$ cat config.mk
export PLATFORM = ihp-sg13g2
export DESIGN_NAME = add_seq_ctrl
export DESIGN_NICKNAME = d
export VERILOG_FILES = /design/src/rtl/add_seq_ctrl.sv
export SDC_FILE = /design/constraint.sdc
export NUM_CORES = 1
export LEC_CHECK = 0
export BUFFER_PORTS_ARGS = -buffer_cell sg13g2_buf_4
export CORE_ASPECT_RATIO = 0.5
export CORE_MARGIN = 20
export CORE_UTILIZATION = 40
export DETAILED_ROUTE_END_ITERATION = 6
export GPL_TIMING_DRIVEN = 0
export PLACE_DENSITY_LB_ADDON = 0.3
export SYNTH_ARGS = -nofsm -noshare
export SYNTH_HDL_FRONTEND = slang
export SYNTH_SLANG_ARGS = --single-unit
$ cat constraint.sdc
create_clock -name clk -period 1.55 [get_ports clk]
set_input_delay 0.155 -clock clk [delete_from_list [all_inputs] [get_ports clk]]
set_output_delay 0.155 -clock clk [all_outputs]
set_load 0.05 [all_outputs]
$ cat src/rtl/add_seq_ctrl.sv
// Sequential WIDTH-bit adder: one SLICE-bit ripple slice per clock, LSB slice first,
// with valid/ready handshakes on both sides. Optional macro ADD_SEQ_OVF_EN adds the ovf port.
module add_seq_ctrl #(
    parameter int WIDTH = 32,
    parameter int SLICE = 8
) (
    input  logic             clk,
    input  logic             rst_n,
    input  logic             in_valid,
    output logic             in_ready,
    input  logic [WIDTH-1:0] a,
    input  logic [WIDTH-1:0] b,
    input  logic             cin,
    output logic             out_valid,
    input  logic             out_ready,
    output logic [WIDTH-1:0] s,
    output logic             cout
`ifdef ADD_SEQ_OVF_EN
    ,
    output logic             ovf
`endif
);

    localparam int N     = WIDTH / SLICE;
    localparam int IDX_W = $clog2(N);
    localparam logic [IDX_W-1:0] LAST_IDX = IDX_W'(N - 1);

    typedef enum logic [1:0] {
        ST_IDLE = 2'd0,
        ST_RUN  = 2'd1,
        ST_DONE = 2'd2
    } state_t;

    state_t             state_r;
    state_t             state_nxt_s;
    logic [IDX_W-1:0]   idx_r;
    logic               carry_r;
    logic [WIDTH-1:0]   a_r;
    logic [WIDTH-1:0]   b_r;
    logic [WIDTH-1:0]   s_r;
    logic               cout_r;
    logic               out_valid_r;
    logic [SLICE:0]     slice_sum_s;
    logic               last_slice_s;
`ifdef ADD_SEQ_OVF_EN
    logic               ovf_r;
`endif

    // The single shared slice adder; bit SLICE is the slice carry out.
    always_comb begin
        slice_sum_s  = {1'b0, a_r[idx_r*SLICE +: SLICE]}
                     + {1'b0, b_r[idx_r*SLICE +: SLICE]}
                     + {{SLICE{1'b0}}, carry_r};
        last_slice_s = (idx_r == LAST_IDX);
    end

    // State register.
    always_ff @(posedge clk or negedge rst_n) begin
        if (!rst_n) begin
            state_r <= ST_IDLE;
        end else begin
            state_r <= state_nxt_s;
        end
    end

    // Next-state decode.
    always_comb begin
        state_nxt_s = state_r;
        case (state_r)
            ST_IDLE: begin
                if (in_valid) begin
                    state_nxt_s = ST_RUN;
                end else begin
                    state_nxt_s = ST_IDLE;
                end
            end
            ST_RUN: begin
                if (last_slice_s) begin
                    state_nxt_s = ST_DONE;
                end else begin
                    state_nxt_s = ST_RUN;
                end
            end
            ST_DONE: begin
                if (out_ready) begin
                    state_nxt_s = ST_IDLE;
                end else begin
                    state_nxt_s = ST_DONE;
                end
            end
            default: begin
                state_nxt_s = ST_IDLE;
            end
        endcase
    end

    // Operand capture, slice write-back and result registers.
    always_ff @(posedge clk or negedge rst_n) begin
        if (!rst_n) begin
            idx_r       <= '0;
            carry_r     <= 1'b0;
            a_r         <= '0;
            b_r         <= '0;
            s_r         <= '0;
            cout_r      <= 1'b0;
            out_valid_r <= 1'b0;
`ifdef ADD_SEQ_OVF_EN
            ovf_r       <= 1'b0;
`endif
        end else begin
            case (state_r)
                ST_IDLE: begin
                    if (in_valid) begin
                        a_r     <= a;
                        b_r     <= b;
                        carry_r <= cin;
                        idx_r   <= '0;
                    end
                end
                ST_RUN: begin
                    s_r[idx_r*SLICE +: SLICE] <= slice_sum_s[SLICE-1:0];
                    carry_r                   <= slice_sum_s[SLICE];
                    if (last_slice_s) begin
                        cout_r <= slice_sum_s[SLICE];
`ifdef ADD_SEQ_OVF_EN
                        // Carry into the sign bit recovered from the sign-bit sum.
                        ovf_r  <= (a_r[WIDTH-1] ^ b_r[WIDTH-1] ^ slice_sum_s[SLICE-1])
                                  ^ slice_sum_s[SLICE];
`endif
                    end else begin
                        idx_r <= idx_r + IDX_W'(1);
                    end
                end
                default: begin
                end
            endcase
            out_valid_r <= (state_nxt_s == ST_DONE);
        end
    end

    // in_ready is a pure state decode, held low while reset is asserted.
    assign in_ready  = rst_n & (state_r == ST_IDLE);
    assign out_valid = out_valid_r;
    assign s         = s_r;
    assign cout      = cout_r;
`ifdef ADD_SEQ_OVF_EN
    assign ovf       = ovf_r;
`endif

endmodule

==> flow_metrics.tcl, run 1 <==
set metrics [dict create \
    status "finished with violations" \
    failed_checks "max-fanout violations, negative setup slack" \
    core-area_um2 23300 \
    grt_pass1_vias 4603 \
    yosysTopAreaCell "dfrbpq_1" \
    cts_root_buffer "buf_8" \
    dr.pass1.iters 4 \
    num_tap_cells 0 \
    grt_pass1_wl_um 33800 \
    drt_iter0_drc 330 \
    finalCritPeriodShare 1.07 \
    setup_ws_ps -109 \
    worst_pin_slew_ps 331 \
    critPathRequiredTime_ps 1690 \
    drv_cap 0 \
    holdWs_ps 50.3 \
    synth_top_area_share 0.516 \
    path_clk_slew_ps 30 \
    syn_area_um2 9690 \
    path_class "reg2reg" \
    drv_slew 0 \
    yosys_warnings 1 \
    max_stage_delay_ps 200 \
    cts_tree "built" \
    setup_viol 16 \
    hold_path_class "in2reg" \
    cp-end-kind "flip-flop" \
    drc 0 \
    grt_usage 0.0771 \
    io_pins 104 \
    antenna_found_initial 0 \
    cp_slowest_cell "dfrbpq_2" \
    fmax_ghz 0.603 \
    via_count 4499 \
    grt_max_degree 17 \
    path_buf_inv 7 \
    core.rowCount 28 \
    hpwl_um 17100 \
    insertion_delay_ps 290 \
    gp_congestion 0.511 \
    fillers 1165 \
    fp.dieArea_um2 39000 \
    syn-num-nets 542 \
    ctsHoldBuffers 0 \
    cts_buffer_depth 2 \
    pre_cts_ws_ps -709 \
    wl_per_cell_um 32.7 \
    syn_inst 473 \
    maxSlewHeadroom 0.868 \
    area_growth_pct 38.0 \
    chipHeight_um 150 \
    path_common_cell "buf_16" \
    drv_fanout 1 \
    startpoint_type "flip-flop" \
    die_w_um 260 \
    ys_ff_latch 102 \
    setup_tns_ps -832 \
    synth_area_leaders "dfrbpq_1 (52%), mux2_1 (13%), mux4_1 (6.3%)" \
    drive_gt1_frac 0.305 \
    nNetsFinal 769 \
    fin_crit_ps 1660 \
    routed_via_density 6.35 \
    numCtsBuffers 17 \
    antennaDiodeCount 0 \
    rsz0062_at_grt "true" \
    crit_arrival_ps 1800 \
    ant_nets 0 \
    hold_violations 0 \
    clock_sinks 102 \
    ys_seq_area_frac 0.516 \
    initial_core_util 0.416 \
    crit_chain "buf_16, buf_16, buf_16, buf_8, mux4_1, nor2_2, or3_1, nand3_1, buf_8, buf_8, buf_16, nand3_1, nand4_1" \
    wl_um 23200 \
    portBuffers 103 \
    synth.distinct_cells 32 \
    crit_fanout 8 \
    overflow 0 \
    holdCritStartpoint "b[28]" \
    cts_max_level 4 \
    setup.worst_path.start "idx_r[1]" \
    postSynthAreaPerCell_um2 20.5 \
    crit_family "buffers and inverters" \
    r2r_start "idx_r[1]" \
    skew_ps 5.59 \
]
## state kept, by name, summed over array words and instances (netlist names)
signal / cells
out_valid: 1
carry_r: 1
a_r: 32
b_r: 32
cout: 1
state_r: 1
idx_r: 2
s: 32
## cell families (layout without fill, tap and decap cells)
group,Yosys count,count (layout),synth area share
buffers and inverters,41,276,0.0521
AOI/OAI and AO/OA,59,59,0.0659
xor gates and xnor gates,12,12,0.0180
and+or+nand+nor,174,174,0.156
muxes,85,85,0.192
DFF,102,102,0.516
## cells in the final DEF (no fill, tap or decap), types with 15 or more instances in the layout
master,synthesis,routed
nor3_1,23,21
buf_8,4,19
buf_4,3,111
nand4_1,18,18
dfrbpq_1,102,100
nor2_1,34,27
o21ai_1,27,27
mux2_1,69,69
buf_2,8,33
nand3_1,27,27
inv_1,5,15
mux4_1,16,16
buf_16,3,25
nand2_1,44,39
buf_1,18,73
## stage by stage
step	std cells	instance area, um^2	util
2_1_floorplan	473	9690	-
3_3_place_gp	576	11200	0.481
3_5_place_dp	624	11500	0.496
4_1_cts	684	13000	0.558
5_1_grt	708	13400	0.575
6_report	708	13400	0.575
## path summary, 6_finish.rpt
kind	cells after the start	slack, ps	endpoint
worst max-delay path	13	-110	s[30]
worst min-delay path	2	50	b_r[28]
worst max register to register	13	-110	s[30]
worst min register to register	2	280	s[10]
max in group asynchronous	5	560	a_r[14]
min in group asynchronous	3	340	a_r[3]
## repair_timing
action,in CTS,in global routing
gates resized for setup,66,43
endpoints found under the setup margin,83,75
setup buffers,37,29
pin swaps,21,26
## cells in the mapped netlist
master and count:
a21o_1 8, nor2b_1 1, a21oi_2 2, mux4_1 16, dfrbpq_1 102, buf_16 3, nand2b_1 3, nand3_1 27
a22oi_1 5, nand2_1 44, and2_1 7, nand3b_1 6, nor2_2 1, buf_2 8, xor2_1 2, buf_8 4
inv_1 5, o21ai_1 27, a21oi_1 7, a221oi_1 10, nand2_2 1, nor3_1 23, nor3_2 1, xnor2_1 10
buf_1 18, mux2_1 69, buf_4 3, and3_1 2, or3_1 1, nor2_1 34, nand4_1 18, or2_1 5
## layer usage
metal   vias to the layer above  track usage  part of all wire  routed length [um]
Metal2                     2044        0.197              0.53               12200
Metal5                        -            0            0.0011                  26
Metal4                        5     0.000232             0.043                 996
Metal1                     2277            -                 -                   -
Metal3                      173        0.121              0.43                9940
## area by class of cell
type                    count  area [um^2]  share of cell area
plain buffers              30          441              0.0330
clock buffers              17          749              0.0560
clock inverters            10         54.4             0.00407
inverters                   5         27.2             0.00204
multi-input cells         330         4270               0.319
flip-flops and latches    102         5000               0.374
repair buffers            214         2830               0.212
Power of run 1 is not shown: default switching activity piles up to over one toggle a cycle in this logic, so the estimate is an artifact.
==> run 2: changes to the inputs <==
CORE_UTILIZATION = 35   (was 40)
GPL_ROUTABILITY_DRIVEN = 1   (was unset)
==> run 2 against run 1 <==
Global-route usage shrank 0.77 points. Critical endpoint is now s[6]. Highest routed layer unchanged. Setup slack improved by 36 ps. Routed wire length increased by 0.17%. The flow still finishes with violations (max-fanout violations, negative setup slack). Fmax is 2.2% higher. Sequential share of layout area shrank 0.22 points.
==> flow_metrics.tcl, run 2 (synthesis results as in run 1) <==
set metrics [dict create \
    status "finished with violations" \
    failed_checks "max-fanout violations, negative setup slack" \
    die_w_um 275 \
    path_clk_slew_ps 30 \
    fmax_ghz 0.616 \
    cts_tree "built" \
    portBuffers 103 \
    holdCritStartpoint "b[26]" \
    wl_um 23200 \
    drv_cap 0 \
    grt_usage 0.0694 \
    cts_root_buffer "buf_8" \
    worst_pin_slew_ps 344 \
    setup_ws_ps -72.5 \
    ctsHoldBuffers 0 \
    final_common_cell "buf_4" \
    setup.worst_path.start "idx_r[0]" \
    via_count 4449 \
    drv_fanout 1 \
    final-instance-count-excl-fill 704 \
    drt_iter0_drc 248 \
    initial_core_util 0.364 \
    grt_pass1_vias 4657 \
    cts_buffer_depth 2 \
    nNetsFinal 765 \
    num_tap_cells 0 \
    maxSlewHeadroom 0.863 \
    path_class "reg2reg" \
    insertion_delay_ps 300 \
    fin_crit_ps 1620 \
    max_stage_delay_ps 200 \
    area_growth_pct 38.8 \
    cts_max_level 4 \
    grt_max_degree 17 \
    wl_per_cell_um 33.0 \
    final_cell_mix "buf_4 (112), dfrbpq_1 (101), buf_1 (71)" \
    dp.cells 623 \
    gp_congestion 0.493 \
    hpwl_um 17500 \
    skew_ps 5.38 \
    antennaDiodeCount 0 \
    antenna_found_initial 0 \
    path_buf_inv 6 \
    drive_gt1_frac 0.301 \
    setup_viol 13 \
    path_common_cell "buf_8" \
    numCtsBuffers 17 \
    overflow 0 \
    drv_slew 0 \
    ant_nets 0 \
    core.rowCount 30 \
    hold_violations 0 \
    grt_pass1_wl_um 34000 \
    crit_family "simple AND/OR/NAND/NOR gates" \
    clock_sinks 102 \
    critPathRequiredTime_ps 1720 \
    crit_fanout 8 \
    rsz0062_at_grt "true" \
    cp-end-kind "flip-flop" \
    drc 0 \
    startpoint_type "flip-flop" \
    finalCritPeriodShare 1.05 \
    crit_arrival_ps 1790 \
    chipHeight_um 158 \
    core-area_um2 26600 \
    fp.dieArea_um2 43400 \
    cp_slowest_cell "mux4_1" \
    hold_path_class "in2reg" \
    crit_chain "buf_8, buf_16, buf_16, mux4_1, nand2_2, and3_1, nand3_1, buf_8, buf_1, buf_8, nand3_1, nand4_1" \
    dr.pass1.iters 4 \
    r2r_start "idx_r[0]" \
    io_pins 104 \
    routed_via_density 6.32 \
    setup_tns_ps -621 \
]
==> run 2: final timing paths <==
kind                                 to  slack (ps)  depth (start not counted)
worst max-delay path               s[6]         -70                         12
worst min-delay path            b_r[26]          50                          2
worst max register to register     s[6]         -70                         12
worst min register to register     s[9]         290                          2
max in group asynchronous         s[19]         730                          4
min in group asynchronous        a_r[3]         210                          2
==> run 2: final cells by class <==
type | count | area, um^2
Fill cell | 1449 | 13200
Sequential cell | 102 | 5000
Multi-Input combinational cell | 330 | 4260
Timing Repair Buffer | 208 | 2870
Clock buffer | 17 | 749
Buffer | 32 | 486
Clock inverter | 10 | 54.4
Inverter | 5 | 27.2
==> run 2: what timing repair did <==
action | in CTS | in global routing
setup buffers | 42 | 25
setup endpoints to repair | 76 | 66
gates resized for setup | 63 | 45
pin swaps | 35 | 24
==> run 2: metrics by stage <==
stage                util  hold WS (ps)  setup WS (ps)  area [um^2]
floorplan               -           252            222         9690
global placement    0.420           276          -31.1        11200
detailed placement  0.433           280           -686        11500
finish              0.505          48.4          -72.5        13400
CTS                 0.490          26.1          -52.9        13000
global route        0.505          26.0           -183        13400
==> run 2: layer usage <==
layer / up-vias / track usage / routed length (um)
Metal1: 2266 / - / -
Metal4: 2 / 0.00289 / 1110
Metal2: 2015 / 0.175 / 12300
Metal5: - / 0 / 29
Metal3: 166 / 0.109 / 9800
Power of run 2 is left out for the same reason.
==> run 3: changes to the inputs <==
CORE_UTILIZATION = 38   (was 35)
==> run 3 against run 2 <==
Cell count up 3.4%. The flow still finishes with violations (max-fanout violations, negative setup slack). Critical endpoint is now s[15]. Non-clock buffer count up 24. Via count grew 1.9%. Routed wire length increased by 0.37%. First-iteration DRC count increased by 22%. Die area is 6.3% lower. Setup slack improved by 21 ps. Critical path type unchanged.
==> flow_metrics.tcl, run 3 (synthesis results as in run 1) <==
set metrics [dict create \
    gp_congestion 0.486 \
    skew_ps 8.31 \
    antennaDiodeCount 0 \
    fin_crit_ps 1600 \
    wl_um 23300 \
    io_pins 104 \
    ant_nets 0 \
    antenna_found_initial 0 \
    ff2ff_path_depth 9 \
    dr.pass1.iters 4 \
    path_class "reg2reg" \
    r2r_end "s[15]" \
    route.metal4.wl_um 913 \
    grt_pass1_vias 4715 \
    final_cell_mix "buf_4 (108), buf_1 (100), dfrbpq_1 (100)" \
    status "finished with violations" \
    routed-wl-metal3_um 9850 \
    cts_tree "built" \
    crit_arrival_ps 1780 \
    metal4_usage 0.000212 \
    rsz0062_at_grt "true" \
    failed_checks "max-fanout violations, negative setup slack" \
    initial_core_util 0.392 \
    grt_pass1_wl_um 34400 \
    r2r_start "idx_r[1]" \
    chipHeight_um 153 \
    fillers 1290 \
    cp-end-kind "flip-flop" \
    cp-endpoint "s[15]" \
    core.rowCount 29 \
    drive_gt1_frac 0.290 \
    worst_pin_slew_ps 354 \
    drc 0 \
    setup_ws_ps -51.1 \
    drv_fanout 1 \
    cts_max_level 4 \
    holdPathStages 2 \
    gr-max-usage-layer "Metal2" \
    grt_usage 0.0753 \
    die_w_um 266 \
    drt_iter0_drc 303 \
    critPathRequiredTime_ps 1720 \
    maxSlewHeadroom 0.859 \
    numCtsBuffers 17 \
    nNetsFinal 789 \
    finalCritPeriodShare 1.03 \
    via_count 4535 \
    insertion_delay_ps 300 \
    setup.worst_path.start "idx_r[1]" \
    clock_sinks 102 \
    grt_max_degree 17 \
    cts_root_buffer "buf_8" \
    hpwl_um 17500 \
    final_common_cell "buf_4" \
    path_clk_slew_ps 30 \
    pre_cts_ws_ps -729 \
    hold_violations 0 \
    wl_metal2_um 12400 \
    crit_fanout 6 \
    routed_via_density 6.23 \
    num_tap_cells 0 \
    startpoint_type "flip-flop" \
    use_metal3 0.120 \
    hold_path_class "in2reg" \
    fp.dieArea_um2 40600 \
    fmax_ghz 0.625 \
    drv_slew 0 \
    setup_viol 11 \
    use_metal2 0.187 \
    wl_per_cell_um 32.0 \
    ctsHoldBuffers 0 \
    overflow 0 \
    core-area_um2 24700 \
    area_growth_pct 39.2 \
    portBuffers 103 \
    rrSetupSlack_ps -50 \
    drv_cap 0 \
    cts_buffer_depth 2 \
]
-- run 3: changes by cell type in the layout (fill, tap and decap cells not counted), sizes merged --
cell	change
buf	+24
-- run 3: per-layer routing --
layer   up-vias  part of all wire
Metal5        -            0.0041
Metal4        9             0.039
Metal3      159              0.42
Metal2     2051              0.53
Metal1     2316                 -
-- run 3: worst min-delay path by stage --
stage                from  slack [ps]  endpoint
floorplan           rst_n         250    a_r[0]
global placement     s[9]         280      s[9]
detailed placement   s[2]         280      s[2]
CTS                  a[5]          20    a_r[5]
global route         a[5]           9    a_r[5]
finish               a[5]          40    a_r[5]
-- run 3: repair_timing --
item,in CTS,in global routing
setup endpoints to repair,84,73
gates resized for setup,70,32
pin swaps,34,31
setup buffers,49,36
-- run 3: critical path: stages (launching register included) --
cell      delay (ps)
dfrbpq_2         200
buf_16            80
buf_16            70
buf_2            110
mux4_1           320
a22oi_1          140
nor2_1            90
or2_1            160
a221oi_1         190
nand3b_1         120
-- run 3: layout make-up --
type / instances / area (um^2) / area share
Sequential cell: 102 / 5000 / 0.371
Timing Repair Buffer: 233 / 2910 / 0.216
Clock buffer: 17 / 749 / 0.0556
Inverter: 5 / 27.2 / 0.00202
Clock inverter: 10 / 54.4 / 0.00404
Multi-Input combinational cell: 330 / 4280 / 0.317
Buffer: 31 / 464 / 0.0345
-- run 3: stage by stage --
step	cell area, um^2	TNS (ps)	util	instances	hold slack [ps]
after floorplan	9690	0	-	473	252
after global placement	11200	0	0.452	576	276
after detailed placement	11500	-22180	0.466	624	279
after CTS	13100	-262	0.531	698	24.4
after global routing	13500	-1590	0.545	728	8.57
final	13500	-236	0.545	728	44.6
Power of run 3 is left out for the same reason.
